$ cat src/rtl/nibble_bus_sequencer_pkg.sv
// Shared types and constants for the nibble bus sequencer.
// State encoding, memory geometry and CPU bus bit positions.
package nibble_bus_sequencer_pkg;

  typedef enum logic [1:0] {
    ST_LOAD  = 2'd0,
    ST_RUN   = 2'd1,
    ST_DRAIN = 2'd2
  } seq_state_e;

  localparam int AW       = 6;
  localparam int DW       = 4;
  localparam int DEPTH    = 64;
  localparam int WCYC_BIT = 6;
  localparam int BUS_W    = 7;

endpackage

$ cat src/rtl/nibble_bus_sequencer_ram.sv
// 64x4 nibble store: flops with async clear,
// one write port and two combinational read ports.
module nibble_ram64x4
  import nibble_bus_sequencer_pkg::*;
(
  input  logic          clk,
  input  logic          rst_p,
  input  logic          we,
  input  logic [AW-1:0] waddr,
  input  logic [DW-1:0] wdata,
  input  logic [AW-1:0] raddr_a,
  output logic [DW-1:0] rdata_a,
  input  logic [AW-1:0] raddr_b,
  output logic [DW-1:0] rdata_b
);

  logic [DW-1:0] mem_q [DEPTH];
  logic [DW-1:0] mem_d [DEPTH];

  always_comb begin
    mem_d = mem_q;
    if (we) mem_d[waddr] = wdata;
  end

  always_ff @(posedge clk or posedge rst_p) begin
    if (rst_p) begin
      for (int i = 0; i < DEPTH; i++) mem_q[i] <= '0;
    end else begin
      mem_q <= mem_d;
    end
  end

  assign rdata_a = mem_q[raddr_a];
  assign rdata_b = mem_q[raddr_b];

endmodule

$ cat src/rtl/nibble_bus_sequencer.sv
// LOAD/RUN/DRAIN sequencer for the 4-bit CPU: owns the nibble
// memory, the host req/ack port and the CPU run budget.
module nibble_bus_sequencer
  import nibble_bus_sequencer_pkg::*;
#(
  parameter int RUN_CYCLES = 200,
  parameter int CNT_W      = 8
) (
  input  logic             clk,
  input  logic             rst_p,
  input  logic [BUS_W-1:0] cpu_bus,
  output logic [DW-1:0]    cpu_data,
  output logic             cpu_rst,
  input  logic             host_req,
  input  logic             host_we,
  input  logic [AW-1:0]    host_addr,
  input  logic [DW-1:0]    host_wdata,
  output logic             host_ack,
  output logic [DW-1:0]    host_rdata,
  input  logic             start,
  input  logic             stop,
  output logic             busy,
  output logic             done
);

  seq_state_e state_q, state_d;
  logic [CNT_W-1:0] cnt_q, cnt_d;
  logic             wr_phase_q, wr_phase_d;
  logic [AW-1:0]    waddr_q, waddr_d;
  logic             cpu_rst_q, cpu_rst_d;
  logic             done_q, done_d;
  logic             host_ack_q, host_ack_d;
  logic [DW-1:0]    host_rdata_q, host_rdata_d;

  logic          wcyc;
  logic          addr_phase;
  logic          run_end;
  logic          start_ok;
  logic          host_acc;
  logic          cpu_wr;
  logic          ram_we;
  logic [AW-1:0] ram_waddr;
  logic [DW-1:0] ram_wdata;
  logic [DW-1:0] host_rd;

  assign wcyc       = cpu_bus[WCYC_BIT];
  assign addr_phase = wcyc && !wr_phase_q;
  assign run_end    = (cnt_q == CNT_W'(1)) || stop;
  assign start_ok   = start && !host_req && !host_ack_q;
  assign host_acc   = (state_q == ST_LOAD) && host_req && !host_ack_q;
  assign cpu_wr     = (state_q != ST_LOAD) && wr_phase_q && wcyc;

  // Host and CPU never write in the same state, so a simple mux suffices.
  assign ram_we    = (host_acc && host_we) || cpu_wr;
  assign ram_waddr = cpu_wr ? waddr_q : host_addr;
  assign ram_wdata = cpu_wr ? cpu_bus[DW-1:0] : host_wdata;

  nibble_ram64x4 u_ram (
    .clk     (clk),
    .rst_p   (rst_p),
    .we      (ram_we),
    .waddr   (ram_waddr),
    .wdata   (ram_wdata),
    .raddr_a (cpu_bus[AW-1:0]),
    .rdata_a (cpu_data),
    .raddr_b (host_addr),
    .rdata_b (host_rd)
  );

  always_ff @(posedge clk or posedge rst_p) begin
    if (rst_p) begin
      state_q      <= ST_LOAD;
      cnt_q        <= '0;
      wr_phase_q   <= 1'b0;
      waddr_q      <= '0;
      cpu_rst_q    <= 1'b1;
      done_q       <= 1'b0;
      host_ack_q   <= 1'b0;
      host_rdata_q <= '0;
    end else begin
      state_q      <= state_d;
      cnt_q        <= cnt_d;
      wr_phase_q   <= wr_phase_d;
      waddr_q      <= waddr_d;
      cpu_rst_q    <= cpu_rst_d;
      done_q       <= done_d;
      host_ack_q   <= host_ack_d;
      host_rdata_q <= host_rdata_d;
    end
  end

  always_comb begin
    state_d = state_q;
    unique case (state_q)
      ST_LOAD:  if (start_ok) state_d = ST_RUN;
      ST_RUN: begin
        if (run_end) state_d = addr_phase ? ST_DRAIN : ST_LOAD;
      end
      ST_DRAIN: state_d = ST_LOAD;
      default:  state_d = ST_LOAD;
    endcase
  end

  always_comb begin
    cnt_d        = cnt_q;
    wr_phase_d   = 1'b0;
    waddr_d      = waddr_q;
    host_ack_d   = host_acc;
    host_rdata_d = host_rdata_q;
    cpu_rst_d    = (state_d == ST_LOAD);
    done_d       = (state_q != ST_LOAD) && (state_d == ST_LOAD);
    if (host_acc && !host_we) host_rdata_d = host_rd;
    unique case (1'b1)
      (state_q == ST_LOAD): begin
        if (start_ok) cnt_d = CNT_W'(RUN_CYCLES);
      end
      (state_q == ST_RUN): begin
        cnt_d = cnt_q - CNT_W'(1);
        if (addr_phase) begin
          wr_phase_d = 1'b1;
          waddr_d    = cpu_bus[AW-1:0];
        end
      end
      default: ;
    endcase
  end

  assign cpu_rst    = cpu_rst_q;
  assign done       = done_q;
  assign host_ack   = host_ack_q;
  assign host_rdata = host_rdata_q;
  assign busy       = (state_q != ST_LOAD);

endmodule
$ cat config.mk
export PLATFORM = asap7
export DESIGN_NAME = nibble_bus_sequencer
export DESIGN_NICKNAME = d
export VERILOG_FILES = /design/src/rtl/nibble_bus_sequencer_pkg.sv /design/src/rtl/nibble_bus_sequencer_ram.sv /design/src/rtl/nibble_bus_sequencer.sv
export SDC_FILE = /design/constraint.sdc
export NUM_CORES = 1
export LEC_CHECK = 0
export BUFFER_PORTS_ARGS = -buffer_cell BUFx2_ASAP7_75t_R
export CAP_MARGIN = 20
export CORE_MARGIN = 3
export CORE_UTILIZATION = 58
export CORNER = TC
export CTS_CLUSTER_DIAMETER = 20
export DETAILED_ROUTE_END_ITERATION = 10
export HOLD_SLACK_MARGIN = 5.0
export MAX_ROUTING_LAYER = M5
export PLACE_DENSITY = 0.77
export SLEW_MARGIN = 20
export SYNTH_ARGS = -nofsm -noshare
export SYNTH_HDL_FRONTEND = slang
export SYNTH_SLANG_ARGS = --single-unit
$ cat constraint.sdc
# times in ps, capacitances in fF
create_clock -name clk -period 1250 [get_ports clk]
set_clock_uncertainty 10 [all_clocks]
set_input_delay 312.5 -clock clk [delete_from_list [all_inputs] [get_ports clk]]
set_output_delay 312.5 -clock clk [all_outputs]
set_load 10 [all_outputs]
==> results, run 1 <==
- The die boundary width is 27.84 um.
- The final count of pins violating max slew is 0.
- The post-synthesis async set-or-reset flop share is 100.0%.
- The fraction of final layout cells with drive strength greater than 1 is 27.66%.
- Dividing the detail-routed wire length by the instance count gives 2.866 um.
- The final wirelength is between 6 and 7 mm.
- The area of the core region is 471.2 um^2.
- The endpoint kind of the worst setup timing path is an output pin.
- The pin count of the biggest net entering global routing is approximately 150.
- Setup repair after global routing left no endpoint under its margin.
- The achievable frequency is 962.2 MHz.
- Across the VDD grid, the largest voltage drop is 2.022 mV.
- The total iterations of the first detailed-routing run is 4.
- The synthesized area divided by synthesized cell count is 0.1305 um^2.
- STA puts the critical path data required time at 928 ps.
- The H-tree level count is 1.
- The count of final setup violators is 0.
- The number of antenna diodes in the final layout is 0.
- Counting instances in the post-synthesis netlist gives the leading cell types as NAND2x1, OA21x2, DFFASRHQNx1, INVx1, OA211x2.
- The detailed router finished its first iteration with 581 violations.
- The boundary pin count is 35.
- The final-report hold violation count is 0.
- The detailed-route DRC error count is 0.
- The remaining global-route overflow is 0.
- The relative contribution of sequential cells to total power is 41.7%.
- The endpoint arrival time on the critical path is 717 ps.
- The switching power share of the total is 36.60%.
- The global-route wire length before repair is roughly 10 mm.
- For this run, the slowest stage of the critical path takes between 60 and 70 ps.
- Among all cell types in the netlist, the one instantiated most often is NAND2x1.
- The number of CTS-inserted buffers is 17.
- The final-layout fill cell count is 2455.
- The total number of vias is 20730.
- Counting along the longest clock path gives a buffer depth of 3.
- In the routed layout, each cell is associated on average with a via count of 8.503.
- The floorplan has 80 rows.
- The number of standard cells after synthesis is 2121.
- The number of placed instances, taps included, is 2405.
- The clock tree root driver cell is BUFx8.
- The final cell count without fillers is 2438.
- The total negative setup slack is 0 ps.
- Across every metal layer, demand over resource in global routing totals 13.46%.
- The reported max-cap violation count is 0.
- By startpoint and endpoint, the worst setup path is classified as in -> out.
- The net load switching power is about 0.00035 W.
- Clock latency on the worst-skew pair, taken at its later pin, is 93 ps.
- The dominant register cell in the synthesized netlist is DFFASRHQNx1.
- The cell area that synthesis handed to floorplanning was 276.8 um^2.
- In the post-synthesis netlist, the biggest area contributors are DFFASRHQNx1, NAND2x1, OA21x2.
- The minimum clock period after layout is ~1000 ps.
- The die span in y is 27.84 um.
- The part of the total power dissipated in the clock network is 20.8%.
- Across all hold checks on the routed design, the worst slack comes to 48.03 ps.
- The worst setup slack before clock tree synthesis is 261.8 ps.
- The initial utilization of the core area, before any placement, comes to 58.73%.
- Synthesis instantiated 37 different standard cells from the library.
- On the critical path, the stage with the largest delay is an instance of BUFx6f.
- The portion of synthesized cell area occupied by the leading cell type is roughly two fifths.
- The worst-path maximum fanout is 93.
- After synthesis the netlist holds a flip-flop and latch count of 280.
- The via count of the first global-routing pass came to 17390.
- The area growth from synthesis to layout is 4.204%.
- Combinational cells account for 37.5% of the total power.
- TritonCTS built the clock tree.
- For the pin with the worst max-slew slack, the measured transition is 257.4 ps.
- The global placer's final weighted congestion is 0.7042.
- The hold path depth is 1.
- The count of instances resized after the clock tree is built is 0.
- For this run, the register share of the synthesized area comes to 38.35%.
- The number of setup buffers added after CTS is 0.
- The power density of the placed cells is 3336 nW/um^2.
- Input and output buffers added on the ports amount to 34.
- The depth of the worst register-to-register path is 8.
- The type of the worst min-delay path is reg -> reg.
- The top cell type by total area after synthesis is DFFASRHQNx1.
- The area of the die is 775.3 um^2.
- The type of element launching the critical path is a primary input.
- The flow ran to the end, and the final reports show no timing, DRC or antenna violations.
- Hold repair after CTS inserted 0 buffers.
- Headroom to the max-slew limit came out at 19.55%.
- The detail route stage leaves a number of antenna-violating nets equal to 0.
- After clock tree synthesis, the clock-pin slew on the worst setup and hold paths is approximately 17 ps.
- Detailed placement finished with a half-perimeter wire length of 4.526 mm.
- Walking the worst path, the cells encountered are BUFx6f, BUFx6f, NAND2x1, OA211x2, OR3x1, AND3x1, OR3x1, AO31x2, BUFx2.
- In the finished design, the share of the clock period the worst path needs comes to around 83%.
- Cell internal power was estimated by the tool at 0.0006098 W.
- Summed over all cells, the static leakage comes to between 200 and 250 nW.
- The worst setup slack after layout is 210.7 ps.
- After the last flow step, the layout net total stands at approximately 2300.
- Counting every sink on the clock net gives 280.
- For this run, the number of Yosys warnings is 1.
==> cells in the final DEF (no fill, tap or decap), types with 15 or more instances in the layout <==
master         n
OR3x1         75
BUFx3         15
TIEHIx1      280
NAND2x1      418
AOI21x1       23
OA211x2      196
NOR2x1        73
AND3x1        49
AND4x1        27
AO221x1       32
DFFASRHQNx1  280
OR4x1         43
OA221x2       20
AO21x1       109
BUFx2         33
INVx1        226
OA21x2       282
==> worst max-delay path: cells and delay by family <==
| family | cells | cell delay, ps |
|---|---|---|
| and+or+nand+nor | 4 | 97 |
| buffers and inverters | 3 | 141 |
| AOI/OAI and AO/OA | 2 | 63 |
==> final cells by class <==
class,count,area (um^2),area share [%]
Clock inverter,10,1.502,0.5207
Tap cell,160,4.666,1.618
Sequential cell,280,106.1,36.80
Timing Repair Buffer,60,6.561,2.275
Clock buffer,20,5.468,1.896
Tie cell,280,12.25,4.247
Multi-Input combinational cell,1398,141.5,49.08
Inverter,230,10.26,3.559
==> logic make-up after synthesis <==
family / share of synthesized area (%)
and+or+nand+nor: 23.09
AOI/OAI and AO/OA: 27.94
buffers and inverters: 10.49
DFF: 38.35
xor gates and xnor gates: 0.1159
other: 0.01580
==> metrics by stage <==
| stage | total power, W | area (um^2) | util (%) |
|---|---|---|---|
| finish | 0.0009621 | 288.4 | 61.20 |
| detailed placement | 0.0007598 | 280.1 | 59.44 |
| CTS | 0.0009561 | 287.1 | 60.92 |
| global placement | 0.0007546 | 279.7 | 59.35 |
| global route | 0.0009865 | 288.4 | 61.20 |
| floorplan | 0.0007175 | 289.0 | - |
==> registers in the layout, summed over array words and instances, names as in the netlist <==
register,cells
host_ack,1
host_rdata,4
wr_phase_q,1
done,1
cpu_rst,1
u_ram.mem_q,256
cnt_q,8
state_q,2
waddr_q,6
==> final timing paths <==
| kind | start | endpoint | slack, ps |
|---|---|---|---|
| setup / recovery | cpu_bus[1] | cpu_data[0] | 211 |
| hold / removal | u_ram.mem_q[139] | u_ram.mem_q[139] | 48 |
| setup reg to reg | state_q[1] | u_ram.mem_q[142] | 737 |
| hold reg to reg | u_ram.mem_q[139] | u_ram.mem_q[139] | 48 |
| max in group asynchronous | rst_p | u_ram.mem_q[96] | 809 |
| min in group asynchronous | rst_p | u_ram.mem_q[167] | 218 |
==> routing by layer <==
layer | up-vias | routed length (um) | track usage, %
M3 | 1746 | 3531 | 21.85
M2 | 11620 | 2274 | 24.39
M6 | 0 | 0 | -
M7 | - | 0 | -
M4 | 128 | 1016 | 2.214
M1 | 7235 | - | -
M5 | 0 | 165 | 1.529
==> power by group through the flow <==
stage	clock [W]	combinational, W	sequential [W]
floorplan	0	0.000320	0.000397
global placement	0	0.000350	0.000405
detailed placement	0	0.000354	0.000406
CTS	0.000200	0.000356	0.000400
global route	0.000208	0.000374	0.000404
finish	0.000200	0.000361	0.000401
No activity file was read; power rests on OpenSTA's default activity.
==> run 2: changes to the inputs <==
--- a/config.mk
+++ b/config.mk
@@ -8,13 +8,13 @@
 export BUFFER_PORTS_ARGS = -buffer_cell BUFx2_ASAP7_75t_R
 export CAP_MARGIN = 20
 export CORE_MARGIN = 3
-export CORE_UTILIZATION = 58
+export CORE_UTILIZATION = 60
 export CORNER = TC
 export CTS_CLUSTER_DIAMETER = 20
 export DETAILED_ROUTE_END_ITERATION = 10
 export HOLD_SLACK_MARGIN = 5.0
 export MAX_ROUTING_LAYER = M5
-export PLACE_DENSITY = 0.77
+export PLACE_DENSITY = 0.76
 export SLEW_MARGIN = 20
 export SYNTH_ARGS = -nofsm -noshare
 export SYNTH_HDL_FRONTEND = slang
==> constraint.sdc (replaced) <==
# times in ps, capacitances in fF
create_clock -name clk -period 1060 [get_ports clk]
set_clock_uncertainty 10 [all_clocks]
set_input_delay 265 -clock clk [delete_from_list [all_inputs] [get_ports clk]]
set_output_delay 265 -clock clk [all_outputs]
set_load 10 [all_outputs]
==> run 2 against run 1 <==
- final area hardly changed
- critical path depth stayed put
- first-iteration DRC count rose by 26%
- combinational power rose by 18%
- critical path type unchanged
- critical endpoint is now cpu_data[3]
- largest cell class unchanged
==> results, run 2 (synthesis gave the netlist of run 1 again) <==
- The type of element launching the critical path is a primary input.
- The clock latency of the later-clocked register in the worst-skew pair is 90 ps.
- The wire length per cell is around 2.9 um.
- Across all hold checks on the routed design, the worst slack comes to 47.43 ps.
- The worst setup path is captured at an output pin.
- The worst pin sits at a relative slew slack of 10.25%.
- Max-cap violations in this run came to 0.
- The endpoint arrival time on the critical path is 656 ps.
- More flip-flops sit in one register than any other, and that register is u_ram.mem_q.
- The register area is 106.1 um^2.
- The analysis attributes to cell leakage a power of approximately 220 nW.
- The largest registers in the layout are u_ram.mem_q (256), cnt_q (8), waddr_q (6).
- For the worst setup path, the data required time is 785 ps.
- The multi-input logic area is about 140 um^2.
- The critical path is of the in -> out type.
- Counting I/O delays and the setup requirement, the final critical path takes 930.5 ps.
- The flow ran to the end, and the final reports show no timing, DRC or antenna violations.
- The post-route netlist has around 28% of its cells at a drive strength greater than 1.
- The overall fraction of global-route tracks in use is 13.93%.
- The final critical-path share of the clock period is between 80% and 90%.
- In this run the core area contains 78 standard-cell rows.
- Using the TritonRoute via totals, the vias-per-cell ratio works out to 8.512.
- The final-report hold violation count was 0.
- The measured slew at the worst slew-check pin is about 290 ps.
- The type of the worst min-delay path is reg -> reg.
- The boundary pin count is 35.
- The final count of pins violating max slew was 0.
- The via count of the first global-routing pass was 17770.
- The number of CTS-inserted buffers is 17.
- The maximum VDD drop is 2.826 mV.
- The count of final setup violators is 0.
- In this run the power density over the cells is 3957 nW/um^2.
- The net count of the finished layout is 2294.
- The area of the core region is 451.5 um^2.
- In the final timing run, aggregate negative setup slack is 0 ps.
- Setup repair after global routing left no endpoint under its margin.
- Along the worst path, the maximum fanout reaches 36.
- The detail route stage leaves a number of antenna-violating nets equal to 0.
- Summed over all layers, the global routing overflow is 0.
- The post-CTS repair timing setup buffer count is 0.
- The clock passes through at most 3 buffers.
- The die span in y is 27.48 um.
- The area of the die is ~750 um^2.
- The global-route wire length before repair is ~10 mm.
- CTS built an H-tree with a depth of 1.
- The clock-pin slew reported for the worst setup and hold paths after clock tree synthesis is 18 ps.
- The root buffer cell chosen for the clock tree is BUFx8.
- After detailed routing, the number of remaining DRC violations is 0.
- The die is 27.48 um wide.
- The count of instances resized after the clock tree is built is 0.
- The library cell used most frequently in the layout, excluding fill and tap cells, is NAND2x1.
- The CTS tree is built.
- Derived from the worst setup path, the maximum achievable clock frequency is 1075 MHz.
- The number of buffers inserted by hold repair at cts is 0.
- The routed layout has between 20000 and 25000 vias.
- The total iterations of the first detailed-routing run is 5.
- Once the floorplan was initialized, standard cells occupied 61.30% of the core.
- At the end of routability-driven placement, the weighted congestion stood at 0.6774.
- The area added between synthesis and finish is 4.172%.
- Leaving out fill and tap cells, the most frequent cells in the layout are NAND2x1, OA21x2, DFFASRHQNx1, TIEHIx1, INVx1.
- The tree built by TritonCTS fans out to 280 sinks.
- The final wirelength is approximately 7.1 mm.
- After legalization and detailed placement, the total HPWL measured 4.553 mm.
- The flip-flop count of the largest register after layout is 256.
- Buffers placed on the I/O ports in this run total 34.
- The final-layout fill cell count is roughly 2500.
- The antenna diode count is 0.
- The detailed router finished its first iteration with 730 violations.
- The pin count of the biggest net entering global routing is 173.
-- run 2: layout make-up --
| class | instances | area share [%] |
|---|---|---|
| clock buffers | 23 | 2.154 |
| multi-input cells | 1398 | 49.09 |
| inverters | 230 | 3.560 |
| tie cells | 280 | 4.248 |
| repair buffers | 64 | 2.296 |
| flip-flops and latches | 280 | 36.82 |
| clock inverters | 5 | 0.2529 |
| well taps | 156 | 1.578 |
-- run 2: path summary, 6_finish.rpt --
check,start,end,slack [ps],cells past startpoint
setup / recovery,cpu_bus[0],cpu_data[3],130,9
hold / removal,u_ram.mem_q[136],u_ram.mem_q[136],47,1
setup reg to reg,state_q[1],u_ram.mem_q[142],547,7
hold reg to reg,u_ram.mem_q[136],u_ram.mem_q[136],47,1
max in group asynchronous,rst_p,u_ram.mem_q[118],665,4
min in group asynchronous,rst_p,u_ram.mem_q[165],177,2
-- run 2: metal layers --
| layer | track usage, % | wire (um) | up-vias |
|---|---|---|---|
| M1 | - | - | 7241 |
| M2 | 24.81 | 2275 | 11390 |
| M3 | 22.26 | 3510 | 1914 |
| M4 | 2.905 | 1089 | 190 |
| M5 | 1.829 | 200 | 0 |
| M6 | - | 0 | 0 |
| M7 | - | 0 | - |
-- run 2: power breakdown --
part / leakage, nW / total [W] / switching, W / internal (W)
Sequential: 50.3 / 0.000473 / 0.0000748 / 0.000398
Clock: 10.3 / 0.000243 / 0.000117 / 0.000126
Combinational: 155 / 0.000425 / 0.000219 / 0.000206
-- run 2: critical path: stages --
cell     delay, ps
BUFx2           15
INVx1           67
BUFx6f          55
OA211x2         58
OR3x1           33
AO31x2          24
OA221x2         39
AO31x2          25
BUFx2           37
-- run 2: stage by stage --
| step | cell area (um^2) | setup WS [ps] | util (%) | total power, W | cells |
|---|---|---|---|---|---|
| floorplan | 289.0 | 252.0 | - | 0.0008461 | 2400 |
| global placement | 279.8 | 164.2 | 61.96 | 0.0008887 | 2401 |
| detailed placement | 280.5 | 162.7 | 62.13 | 0.0008952 | 2406 |
| CTS | 287.4 | 159.3 | 63.66 | 0.001134 | 2434 |
| global route | 288.3 | 131.1 | 63.86 | 0.001169 | 2436 |
| finish | 288.3 | 129.5 | 63.86 | 0.001141 | 2436 |
==> run 3: changes to the inputs <==
==> constraint.sdc (replaced) <==
# times in ps, capacitances in fF
create_clock -name clk -period 975 [get_ports clk]
set_clock_uncertainty 10 [all_clocks]
set_input_delay 243.75 -clock clk [delete_from_list [all_inputs] [get_ports clk]]
set_output_delay 243.75 -clock clk [all_outputs]
set_load 5 [all_outputs]
==> run 3 against run 2 <==
- clock power up 7%
- final area up 0.49%
- first-iteration DRC count down 4.9%
- die area unchanged
- critical endpoint unchanged
==> results, run 3 (synthesis gave the netlist of run 1 again) <==
- Across all register-to-register paths, the minimum setup slack is 450 ps.
- After floorplanning, the core was divided into about 80 placement rows.
- In this run, the number of DRC markers left after iteration 0 of detailed routing was 694.
- The repair_antennas step left the layout with diodes totalling 0.
- The library cell used most frequently in the layout, excluding fill and tap cells, is NAND2x1.
- The initial utilization of the core area, before any placement, comes to 61.30%.
- The count of antenna-violating nets left after detailed routing is 0.
- The detailed-route DRC error count is 0.
- Buffers placed on the I/O ports in this run total 34.
- The wire length per cell is 2.921 um.
- The detailed-routed wire length on M3 is 3.553 mm.
- The global placer's final weighted congestion is 0.6691.
- The capture instance of the worst register-to-register path is u_ram.mem_q[143].
- The later pin in the worst-skew pair is clocked with a latency of 90 ps.
- In this run the static leakage power is 218.3 nW.
- The post-CTS repair timing setup buffer count is 0.
- The clock sink count is 280.
- Across all setup checks in the final design, the least slack found is 120.6 ps.
- TritonCTS built the clock tree.
- The depth of the critical timing path with buffers and inverters included is 9.
- The pin count of the biggest net entering global routing is around 140.
- For this run, the share of the core covered by cells in the final layout is 64.17%.
- Setup repair after global routing left no endpoint under its margin.
- In this run, CTS created clock tree buffers numbering 17.
- The H-tree level count is 1.
- The largest individual stage delay along the critical path comes from the cell BUFx6f.
- The endpoint arrival time on the critical path is 601 ps.
- The global-route wire length before repair is 10.45 mm.
- The minimum clock period after layout is 854.4 ps.
- STA classifies the critical path endpoint as an output pin.
- Walking the worst path, the cells encountered are BUFx6f, BUFx6f, NAND2x1, OA211x2, OR3x1, AND3x1, OR3x1, AO31x2, BUFx2.
- The critical path data required time is about 700 ps.
- Gates resized during post-CTS repair numbered 0.
- The final-report hold violation count came to 0.
- The via count of the first global-routing pass is between 15000 and 20000.
- The worst register-to-register path has a depth of 7.
- The number of buffers on the longest clock path is 3.
- In the final layout, the share of cells above drive strength 1 is 27.88%.
- Tracing the worst setup path back leads to its startpoint at cpu_bus[1].
- In this run the standard cell core region covers 451.5 um^2.
- The cell sitting at the root of the clock tree is a BUFx8.
- The total number of vias is between 20000 and 25000.
- The power density of the placed cells is 4256 nW/um^2.
- The tightest min-delay check is of the reg -> reg type.
- The run finished with clean final reports.
- In the layout the commonest cells are NAND2x1, OA21x2, DFFASRHQNx1, TIEHIx1, INVx1.
- In this run the critical register-to-register path is launched from state_q[1].
- In the final routing, the length of wire on M2 measures 2.321 mm.
- The highest layer touched by signal routing is M5.
- The endpoint of the worst setup timing path is cpu_data[3].
- The final-layout fill cell count is 2425.
- Across every metal layer, demand over resource in global routing totals 14.00%.
- Adding up every negative setup slack in the final design gives 0 ps.
- The buffers plus inverters on the worst setup path is 3.
- The number of buffers inserted by hold repair at cts is 0.
- The type of element launching the critical path is a primary input.
- The first TritonRoute pass finished after 4 iterations.
- The routed design has 7.130 mm of wire.
- The area of the die is 755.0 um^2.
- The largest incremental delay on the critical path is 57 ps.
- The measured slew at the worst slew-check pin is 243.4 ps.
- The dominant delay contributor by cell family on the critical path is buffers and inverters.
- In this run the worst path has a maximum fanout of 86.
- The area added between synthesis and finish is 4.683%.
- For this design the top-level I/O count stands at 35.
- Detailed placement ended at an HPWL of 4.702 mm.
- The routed design uses 1.071 mm of M4 wire.
- The maximum VDD drop is 2.512 mV.
- The net count of the finished layout is ~2300.
- The clock-pin slew reported for the worst setup and hold paths after clock tree synthesis is about 16 ps.
- The register with the most flip-flops is u_ram.mem_q.
- In the final layout, the registers with the most flip-flops are u_ram.mem_q (256), cnt_q (8), waddr_q (6).
- By startpoint and endpoint, the worst setup path is classified as in -> out.
- The mean number of vias per cell is 8.601.
- The final count of pins violating max slew is 0.
- Static timing analysis puts the maximum clock frequency at 1170 MHz.
- The count of final setup violators is 0.
- The register with the most flip-flops in the layout has 256 of them.
- For this run the aggregate overflow at the end of global routing stands at 0.
- Max-cap violations in this run came to 0.
- The worst setup slack before clock tree synthesis is 143.6 ps.
- Measured along the x axis, the die boundary spans 27.48 um.
- The worst slew margin relative to its limit is 23.94%.
- The final critical-path share of the clock period is about 90%.
- Measured along the y axis, the die boundary spans 27.48 um.
[run 3: through the flow]
stage                     hold WS (ps)  total power (W)  instances  area, um^2
after floorplan                  46.11        0.0009100       2400       289.0
after global placement           47.96        0.0009598       2402       280.1
after detailed placement         48.36        0.0009677       2407       280.8
after CTS                        48.46         0.001223       2435       287.7
after global routing             49.39         0.001264       2441       289.7
final                            48.30         0.001233       2441       289.7
[run 3: layout make-up]
class / instances / area (um^2) / area share, %
Multi-Input combinational cell: 1398 / 141.5 / 48.86
Sequential cell: 280 / 106.1 / 36.64
Tie cell: 280 / 12.25 / 4.227
Inverter: 230 / 10.26 / 3.543
Timing Repair Buffer: 69 / 8.106 / 2.798
Clock buffer: 26 / 6.430 / 2.219
Tap cell: 156 / 4.549 / 1.570
Clock inverter: 2 / 0.4374 / 0.1510
[run 3: worst min-delay path by stage]
stage / start / endpoint / slack, ps / depth (start not counted)
after global placement: u_ram.mem_q[136] / u_ram.mem_q[136] / 48 / 1
after global routing: u_ram.mem_q[138] / u_ram.mem_q[138] / 49 / 1
after floorplan: u_ram.mem_q[139] / u_ram.mem_q[139] / 46 / 1
after detailed placement: u_ram.mem_q[154] / u_ram.mem_q[154] / 48 / 1
after CTS: u_ram.mem_q[152] / u_ram.mem_q[152] / 48 / 1
final: u_ram.mem_q[138] / u_ram.mem_q[138] / 48 / 1
[run 3: per-layer routing]
metal	track usage (%)	up-vias
M7	-	-
M6	-	0
M5	1.550	0
M4	2.708	150
M3	22.29	1851
M2	25.48	11740
M1	-	7251
[run 3: worst reg2reg max path: stages, from the launching register on]
cell	delay [ps]
DFFASRHQNx1	77
AND2x4	43
OR3x1	76
AOI21x1	82
BUFx6f	42
AND3x1	96
NAND2x1	52
AOI21x1	21
[run 3: where the power goes]
part	total, W	internal (W)	leakage, nW	switching, W
combinational	0.000458	0.000227	158	0.000231
clock	0.000260	0.000138	10.2	0.000122
sequential	0.000515	0.000433	50.3	0.0000821
total	0.00123	0.000798	218	0.000435
